### config.mk
export PLATFORM = asap7
export DESIGN_NAME = voc_decoder_flat
export DESIGN_NICKNAME = d
export VERILOG_FILES = /design/src/rtl/voc_decoder_if.sv /design/src/rtl/voc_decoder.sv /design/src/flat_wrapper.sv
export SDC_FILE = /design/constraint.sdc
export NUM_CORES = 1
export LEC_CHECK = 0
export BUFFER_PORTS_ARGS = -buffer_cell BUFx2_ASAP7_75t_R
export CAP_MARGIN = 10
export CORE_MARGIN = 1
export CORE_UTILIZATION = 25
export CORNER = WC
export CTS_BUF_LIST = BUFx8_ASAP7_75t_R
export CTS_CLUSTER_DIAMETER = 5
export DETAILED_ROUTE_END_ITERATION = 7
export PLACE_DENSITY_LB_ADDON = 0.1
export SYNTH_ARGS = -nofsm -noshare
export SYNTH_HDL_FRONTEND = slang
export SYNTH_SLANG_ARGS = --single-unit
### constraint.sdc
# times in ps, capacitances in fF
create_clock -name clk -period 642 [get_ports clk]
set_input_delay 32.1 -clock clk [delete_from_list [all_inputs] [get_ports clk]]
set_output_delay 32.1 -clock clk [all_outputs]
set_load 0.5 [all_outputs]
### src/rtl/voc_decoder_if.sv
// Sample-stream bundle for the vocoder receive path: stretched samples in,
// decoded samples and error pulses out.
interface voc_decoder_if #(
    parameter int WIDTH = 3
);
    logic             in_valid;
    logic             frame_start;
    logic [WIDTH-1:0] data_in;
    logic [WIDTH-1:0] data_out;
    logic             out_valid;
    logic             dup_err;
    logic             sync_err;

    modport master (
        output in_valid, frame_start, data_in,
        input  data_out, out_valid, dup_err, sync_err
    );

    modport slave (
        input  in_valid, frame_start, data_in,
        output data_out, out_valid, dup_err, sync_err
    );
endinterface

### src/rtl/voc_decoder.sv
// Vocoder frame de-stretcher: verifies that the two halves of each frame agree and
// replays the first half at one sample every second cycle through ping-pong banks.
module voc_decoder #(
    parameter int SIZE  = 8,
    parameter int WIDTH = 3
) (
    input  logic          clk,
    input  logic          rst_n,
    voc_decoder_if.slave  bus
);
    localparam int HALF = SIZE / 2;
    localparam int IW   = $clog2(SIZE);
    localparam int AW   = IW - 1;

    typedef enum logic [1:0] {UNSYNC, FIRST, SECOND} in_state_t;
    typedef enum logic       {IDLE, DRAIN}           dr_state_t;

    // Both banks share one array; the top address bit selects the bank.
    logic [WIDTH-1:0] mem [SIZE];

    in_state_t        state_reg, state_next;
    logic [IW-1:0]    idx_reg, idx_next;
    logic             mis_reg, mis_next;
    logic             bank_reg, bank_next;
    logic             sync_err_reg, sync_err_next;

    logic             wr_en;
    logic [IW-1:0]    wr_addr;
    logic             handoff;
    logic             handoff_mis;
    logic [WIDTH-1:0] cmp_word;
    logic [WIDTH-1:0] diff;
    logic             neq;

    dr_state_t        drain_reg, drain_next;
    logic             phase_reg, phase_next;
    logic [AW-1:0]    j_reg, j_next;
    logic             dbank_reg, dbank_next;
    logic             dmis_reg, dmis_next;
    logic [WIDTH-1:0] data_out_reg, data_out_next;
    logic             out_valid_reg, out_valid_next;
    logic             dup_err_reg, dup_err_next;

    // Second-half sample k lines up with first-half entry k-HALF, i.e. idx without its MSB.
    assign cmp_word = mem[{bank_reg, idx_reg[AW-1:0]}];

    for (genvar gi = 0; gi < WIDTH; gi++) begin : g_cmp
        assign diff[gi] = bus.data_in[gi] ^ cmp_word[gi];
    end

    assign neq = |diff;

    always_comb begin
        state_next    = state_reg;
        idx_next      = idx_reg;
        mis_next      = mis_reg;
        bank_next     = bank_reg;
        sync_err_next = 1'b0;
        wr_en         = 1'b0;
        wr_addr       = {bank_reg, idx_reg[AW-1:0]};
        handoff       = 1'b0;
        handoff_mis   = 1'b0;
        if (bus.in_valid) begin
            if (state_reg == UNSYNC) begin
                if (bus.frame_start) begin
                    wr_en      = 1'b1;
                    wr_addr    = {bank_reg, {AW{1'b0}}};
                    idx_next   = IW'(1);
                    mis_next   = 1'b0;
                    state_next = FIRST;
                end
            end else if (bus.frame_start && (idx_reg != '0)) begin
                // Early frame_start: drop the partial frame and restart in the same bank.
                sync_err_next = 1'b1;
                wr_en         = 1'b1;
                wr_addr       = {bank_reg, {AW{1'b0}}};
                idx_next      = IW'(1);
                mis_next      = 1'b0;
                state_next    = FIRST;
            end else if (state_reg == FIRST) begin
                wr_en    = 1'b1;
                idx_next = idx_reg + IW'(1);
                if (idx_reg == IW'(HALF - 1)) begin
                    state_next = SECOND;
                end
            end else begin
                mis_next = mis_reg | neq;
                if (idx_reg == IW'(SIZE - 1)) begin
                    handoff     = 1'b1;
                    handoff_mis = mis_reg | neq;
                    bank_next   = ~bank_reg;
                    mis_next    = 1'b0;
                    idx_next    = '0;
                    state_next  = FIRST;
                end else begin
                    idx_next = idx_reg + IW'(1);
                end
            end
        end
    end

    always_comb begin
        drain_next     = drain_reg;
        phase_next     = phase_reg;
        j_next         = j_reg;
        dbank_next     = dbank_reg;
        dmis_next      = dmis_reg;
        data_out_next  = data_out_reg;
        out_valid_next = 1'b0;
        dup_err_next   = 1'b0;
        if (drain_reg == DRAIN) begin
            if (!phase_reg) begin
                data_out_next  = mem[{dbank_reg, j_reg}];
                out_valid_next = 1'b1;
                dup_err_next   = dmis_reg && (j_reg == '0);
                phase_next     = 1'b1;
            end else begin
                phase_next = 1'b0;
                if (j_reg == AW'(HALF - 1)) begin
                    drain_next = IDLE;
                end else begin
                    j_next = j_reg + AW'(1);
                end
            end
        end
        // A handoff can only land on the last drain cycle, so it simply restarts the drain.
        if (handoff) begin
            drain_next = DRAIN;
            phase_next = 1'b0;
            j_next     = '0;
            dbank_next = bank_reg;
            dmis_next  = handoff_mis;
        end
    end

    always_ff @(posedge clk) begin
        if (wr_en) begin
            mem[wr_addr] <= bus.data_in;
        end
    end

    always_ff @(posedge clk or negedge rst_n) begin
        if (!rst_n) begin
            state_reg     <= UNSYNC;
            idx_reg       <= '0;
            mis_reg       <= 1'b0;
            bank_reg      <= 1'b0;
            sync_err_reg  <= 1'b0;
            drain_reg     <= IDLE;
            phase_reg     <= 1'b0;
            j_reg         <= '0;
            dbank_reg     <= 1'b0;
            dmis_reg      <= 1'b0;
            data_out_reg  <= '0;
            out_valid_reg <= 1'b0;
            dup_err_reg   <= 1'b0;
        end else begin
            state_reg     <= state_next;
            idx_reg       <= idx_next;
            mis_reg       <= mis_next;
            bank_reg      <= bank_next;
            sync_err_reg  <= sync_err_next;
            drain_reg     <= drain_next;
            phase_reg     <= phase_next;
            j_reg         <= j_next;
            dbank_reg     <= dbank_next;
            dmis_reg      <= dmis_next;
            data_out_reg  <= data_out_next;
            out_valid_reg <= out_valid_next;
            dup_err_reg   <= dup_err_next;
        end
    end

    assign bus.data_out  = data_out_reg;
    assign bus.out_valid = out_valid_reg;
    assign bus.dup_err   = dup_err_reg;
    assign bus.sync_err  = sync_err_reg;
endmodule
### src/flat_wrapper.sv
// flat-port wrapper written by rule: the top's interface ports become plain ports
module voc_decoder_flat 
#(
    parameter int SIZE  = 8,
    parameter int WIDTH = 3
)
  (clk, rst_n, bus_in_valid, bus_frame_start, bus_data_in, bus_data_out, bus_out_valid, bus_dup_err, bus_sync_err);
  voc_decoder_if #(.WIDTH(WIDTH)) bus_i ();
  input  logic clk;
  input  logic rst_n;
  input wire logic [$bits(bus_i.in_valid)-1:0] bus_in_valid;
  input wire logic [$bits(bus_i.frame_start)-1:0] bus_frame_start;
  input wire logic [$bits(bus_i.data_in)-1:0] bus_data_in;
  output wire logic [$bits(bus_i.data_out)-1:0] bus_data_out;
  output wire logic [$bits(bus_i.out_valid)-1:0] bus_out_valid;
  output wire logic [$bits(bus_i.dup_err)-1:0] bus_dup_err;
  output wire logic [$bits(bus_i.sync_err)-1:0] bus_sync_err;
  assign bus_i.in_valid = bus_in_valid;
  assign bus_i.frame_start = bus_frame_start;
  assign bus_i.data_in = bus_data_in;
  assign bus_data_out = bus_i.data_out;
  assign bus_out_valid = bus_i.out_valid;
  assign bus_dup_err = bus_i.dup_err;
  assign bus_sync_err = bus_i.sync_err;
  voc_decoder #(.SIZE(SIZE), .WIDTH(WIDTH)) u_core (.clk(clk), .rst_n(rst_n), .bus(bus_i));
endmodule
After elaboration in Yosys (flattened, before gate mapping)
Memories as Yosys holds them, arrays and structs flattened. A register that Yosys moved wholly into a read port is not among the register bits.
Index checks and enable logic that the tools add are counted.
W data, S select, Z words.
{"block": "totals", "ff_bits": 16, "word_cells": 102, "inputBits": 7, "out_inout_bits": 6, "ramBits": 24, "n_memories": 1}
{"memory": "u_core.mem", "depth": 8, "word_bits": 3, "rd": 2, "rd_clocked_by_memory_dff": 1, "write_ports": 1, "line": "voc_decoder.sv:19", "source": "logic [WIDTH-1:0] mem [SIZE];"}
{"block": "op_classes", "eq_ne": 8, "n_bitwise": 9, "n_mux": 54, "addsub": 2, "n_reduce_logical": 16}
{"cell": "$mux W1", "count": 35}
{"cell": "$mux W2", "count": 14}
{"cell": "$mux W3", "count": 5}
{"cell": "$reduce_and A3 Y1", "count": 2}
{"cell": "$not A1 Y1", "count": 5}
{"cell": "$reduce_and A5 Y1", "count": 1}
{"cell": "$logic_not A2 Y1", "count": 2}
{"cell": "$ne A4 B2 Y1 const B", "count": 1}
{"cell": "$reduce_and A2 Y1", "count": 2}
{"cell": "$reduce_and A4 Y1", "count": 1}
{"cell": "$reduce_bool A2 Y1", "count": 2}
{"cell": "$reduce_bool A4 Y1", "count": 1}
{"cell": "$add A3 B1 Y3 const B", "count": 1}
{"cell": "$eq A3 B2 Y1 const B", "count": 1}
{"cell": "$eq A3 B3 Y1 const B", "count": 1}
{"cell": "$ne A3 B1 Y1 const B", "count": 1}
{"cell": "$reduce_bool A3 Y1", "count": 1}
{"cell": "$reduce_or A3 Y1", "count": 1}
{"cell": "$xor A1 B1 Y1", "count": 3}
{"cell": "$add A2 B1 Y2 const B", "count": 1}
{"cell": "$eq A2 B1 Y1 const B", "count": 1}
{"cell": "$eq A2 B2 Y1 const B", "count": 1}
{"cell": "$logic_and A1 B1 Y1", "count": 2}
{"cell": "$ne A2 B1 Y1 const B", "count": 1}
{"cell": "other kinds (3)", "count": 3}

Logic depth before layout (Yosys ltp)
An unclocked memory read counts as a cell.
{"block": "depth", "ltp_word": 9, "depth_mapped": 7, "mapped_depth_nobuf": 6}

Least setup slack after synthesis
OpenSTA, ideal clock, no wires.
{"block": "synth_path", "path_kind": "register to register", "startpoint": "register u_core.idx_reg[1]", "endpoint": "register u_core.dmis_reg", "path_buffers": 1, "arrival_ps": 368.7, "setup_slack_ps": 239.3, "synth_period_minus_slack_ps": 402.7, "t_required_ps": 608.0, "setup_ps": 34.0, "stages_incl_launch_ff": 6, "cell_sequence": "DFFASRHQNx1 -> BUFx6f -> OR3x1 -> OR4x1 -> INVx1 -> OA22x2"}
{"block": "synth_via", "elab_chain_cells": 9, "word_cells_on_any_way": 19, "classes_between": "eq/ne: 1; mux: 10; bitwise: 4; reduce/logical: 3; memory: 1"}
{"item": "from (decl)", "line": "voc_decoder.sv:22", "source": "logic [IW-1:0] idx_reg, idx_next;"}
{"item": "from (signal assigned)", "line": "voc_decoder.sv:159", "source": "idx_reg <= idx_next;"}
{"item": "$mem_v2 Z8 W3"}
{"item": "$xor A1 B1 Y1", "line": "voc_decoder.sv:48", "source": "assign diff[gi] = bus.data_in[gi] ^ cmp_word[gi];"}
{"item": "$reduce_or A3 Y1", "line": "voc_decoder.sv:51", "source": "assign neq = |diff;"}
{"item": "$or A1 B1 Y1", "line": "voc_decoder.sv:90", "source": "handoff_mis = mis_reg | neq;"}
{"item": "$mux W1", "line": "voc_decoder.sv:88", "source": "if (idx_reg == IW'(SIZE - 1)) begin"}
{"item": "$mux W1", "line": "voc_decoder.sv:80", "source": "end else if (state_reg == FIRST) begin"}
{"item": "$mux W1", "line": "voc_decoder.sv:72", "source": "end else if (bus.frame_start && (idx_reg != '0)) begin"}
{"item": "$mux W1", "line": "voc_decoder.sv:64", "source": "if (state_reg == UNSYNC) begin"}
{"item": "$mux W1", "line": "voc_decoder.sv:63", "source": "if (bus.in_valid) begin"}
{"item": "to (signal assigned)", "line": "voc_decoder.sv:167", "source": "dmis_reg <= dmis_next;"}
{"item": "to (decl)", "line": "voc_decoder.sv:39", "source": "logic dmis_reg, dmis_next;"}
Parallel ways exist; a longest one is shown, timed or not.
A chain may end at the register's enable or synchronous reset.

Worst setup path after layout
{"block": "layout_path", "startpoint": "register u_core.idx_reg[1]", "endpoint": "register u_core.mis_reg"}
{"block": "layout_via", "elab_chain_cells": 8, "word_cells_on_any_way": 15, "classes_between": "eq/ne: 2; mux: 4; bitwise: 4; reduce/logical: 4; memory: 1"}
{"item": "$mem_v2 Z8 W3"}
{"item": "$xor A1 B1 Y1", "line": "voc_decoder.sv:48"}
{"item": "$reduce_or A3 Y1", "line": "voc_decoder.sv:51"}
{"item": "$or A1 B1 Y1", "line": "voc_decoder.sv:87", "source": "mis_next = mis_reg | neq;"}
{"item": "$mux W1", "line": "voc_decoder.sv:88"}
{"item": "$mux W1", "line": "voc_decoder.sv:80"}
{"item": "$mux W1", "line": "voc_decoder.sv:72"}
{"item": "$mux W1", "line": "voc_decoder.sv:64"}
{"item": "to (signal assigned)", "line": "voc_decoder.sv:160", "source": "mis_reg <= mis_next;"}
{"item": "to (decl)", "line": "voc_decoder.sv:23", "source": "logic mis_reg, mis_next;"}
Parallel ways exist; a longest one is shown, timed or not. The select of a mux whose other input is x is not followed.

==> run summary <==
Total GRT Usage: 5.35%
gr ovfl total: 0
Initial Util: 25.4%
max FFs per register: 24
Async S/R FF share, synth: 44.2%
global-route wire length before repair: 1240 µm
RSZ-0062 raised after global routing: no
Fin Setup TNS: 0 ps
die width: 13.8 µm
reg2reg setup slack: 156 ps
share of cells above drive strength 1: 24.2%
post-synthesis sequential area ratio: 41.1%
Yosys top cell area share: 20.8%
# rows: 43
I/O Pins: 13
ys flop type: DFFHQNx1
CTS HTree Levels: 2
top post-synthesis cells by count: 41 x AO21x1, 27 x NOR2x1, 25 x INVx1, 24 x DFFHQNx1, 19 x DFFASRHQNx1
Area growth, synth to finish: 12.2%
fin cells: 383
Final Max Slew Viols: 0
# DRC: 0
area of the core: 136 µm²
Worst-Margin Slew: 177 ps
CTS tree: done
average cell area after synthesis: 0.129 µm²
clk_skew: 3.14 ps
drt pass-1 iters: 4
HPWL Detailed: 594 µm
crit path max fanout: 14
pwr dens: 9150 nW/µm²
Via-to-Cell Ratio: 6.34
top-count cell post-synth: AO21x1
Num CTS Buffers: 5
Routed WL per cell: 2.09 µm
total of max-cap violations: 0
Clk Latency, worst-skew pair: 70 ps
FMAX: 2060 MHz
count of final setup violators: 0
type of the most critical hold path: primary input to async pin
final hold violation count: 0
Area contributors post-synth: DFFASRHQNx1 21%, DFFHQNx1 20%, AO21x1 10%
critical path class: register to register
Post-Synthesis Cells: 268
clk sinks: 43
post-synthesis register bit count: 43
reg2reg end: u_core.mis_reg
Leak Pwr: 367 nW
gpl congestion: 0.525
status: complete, no violations
Critical Path Source Type: register
final period utilization: 75.8%
CTS resizes: 0
yosys warns: 1
PortBufs: 12
Final min period: 486 ps
Synth Cell Area: 34.6 µm²
clock slew at reported path FFs: 25 ps
post-layout net count: 303
Rel. slew slack: 44.6%
Root Buffer: BUFx8
antenna cells: 0
clk buf depth: 2
Routed WL: 799 µm
Chip Height: 13.8 µm
R2R depth: 6
DRT iter0 DRCs: 80
Yosys top cell by area: DFFASRHQNx1
die area: 189 µm²
post-synthesis cell type count: 33
Critical Path Sink Type: register
vias in the first global route: 2187
Max VDD drop: 2.01 mV
Critical Path RT: 709 ps
ANT nets after route: 0
Worst EP arrival: 553 ps
DR vias: 2429
largest net degree at the start of global routing: 20
Inst Count DP: 374
Critical R2R Launch: u_core.idx_reg[1]
==> report_power, final <==
part           total [mW]  internal (mW)  switching, mW
logic               0.157         0.0884         0.0680
registers           0.153          0.111         0.0425
clock network      0.0448         0.0220         0.0227
total               0.355          0.221          0.133
==> critical path, cell delays in order, from the launching register on <==
cell and delay (ps):
DFFASRHQNx1 161, INVx2 58, AND2x2 50, AO33x2 64, OR4x1 64, AO32x1 47, AO21x2 38
==> cell type report <==
cell class	count	area (µm²)
Fill cell	638	97.3
Multi-Input combinational cell	185	17.8
Sequential cell	43	14.2
Tap cell	86	2.51
Inverter	28	1.33
Timing Repair Buffer	14	1.02
Clock buffer	5	0.875
Tie cell	19	0.831
Clock inverter	3	0.190
==> how the worst max path moves through the flow <==
stage / endpoint / start / cells after the start / slack, ps
floorplan: u_core.dmis_reg / u_core.idx_reg[1] / 5 / 239
global placement: u_core.mis_reg / u_core.idx_reg[1] / 6 / 161
detailed placement: u_core.mis_reg / u_core.idx_reg[1] / 6 / 158
CTS: u_core.mis_reg / u_core.idx_reg[1] / 6 / 158
global route: u_core.mis_reg / u_core.idx_reg[1] / 6 / 146
finish: u_core.mis_reg / u_core.idx_reg[1] / 6 / 156
==> kinds of logic (layout without fill, tap and decap cells) <==
logic type,after synthesis,in the layout,share of synthesized area [%]
compound gates,83,83,24.8
xor+xnor,1,1,0.464
buf+inv,39,50,7.22
flops,43,43,41.1
other cells,1,19,0.127
simple gates,101,101,26.3
==> per-layer routing <==
layer,wire [µm],global-route usage (%)
M7,0,0
M6,0,0
M5,13,1.38
M4,42,2.11
M3,382,9.92
M2,361,12.8
==> repair_timing <==
action / in CTS / in global routing
endpoints found under the hold margin: 19 / 0
setup buffers: 0 / 0
setup endpoints to repair: 0 / 0
hold buffers: 1 / 0
==> through the flow <==
stage	worst slack (ps)	power (mW)	hold WS, ps	utilization [%]	area [µm²]
floorplan	239	0.293	3.85	-	35.3
global placement	161	0.314	62.9	27.7	37.6
detailed placement	158	0.313	63.8	27.7	37.6
CTS	158	0.358	4.62	28.5	38.8
global route	146	0.371	6.17	28.5	38.8
finish	156	0.355	2.06	28.5	38.8
==> placed cells by master, fill, tap and decap left out, types with 8 or more instances in the layout <==
master	n
BUFx2	14
DFFASRHQNx1	19
NOR2x1	27
INVx1	26
DFFHQNx1	24
TIEHIx1	19
AO21x1	41
AOI21x1	8
AND3x1	14
OA21x2	10
AND2x2	15
OR2x2	8
NAND2x1	18
(Power assumes the default switching activity.)
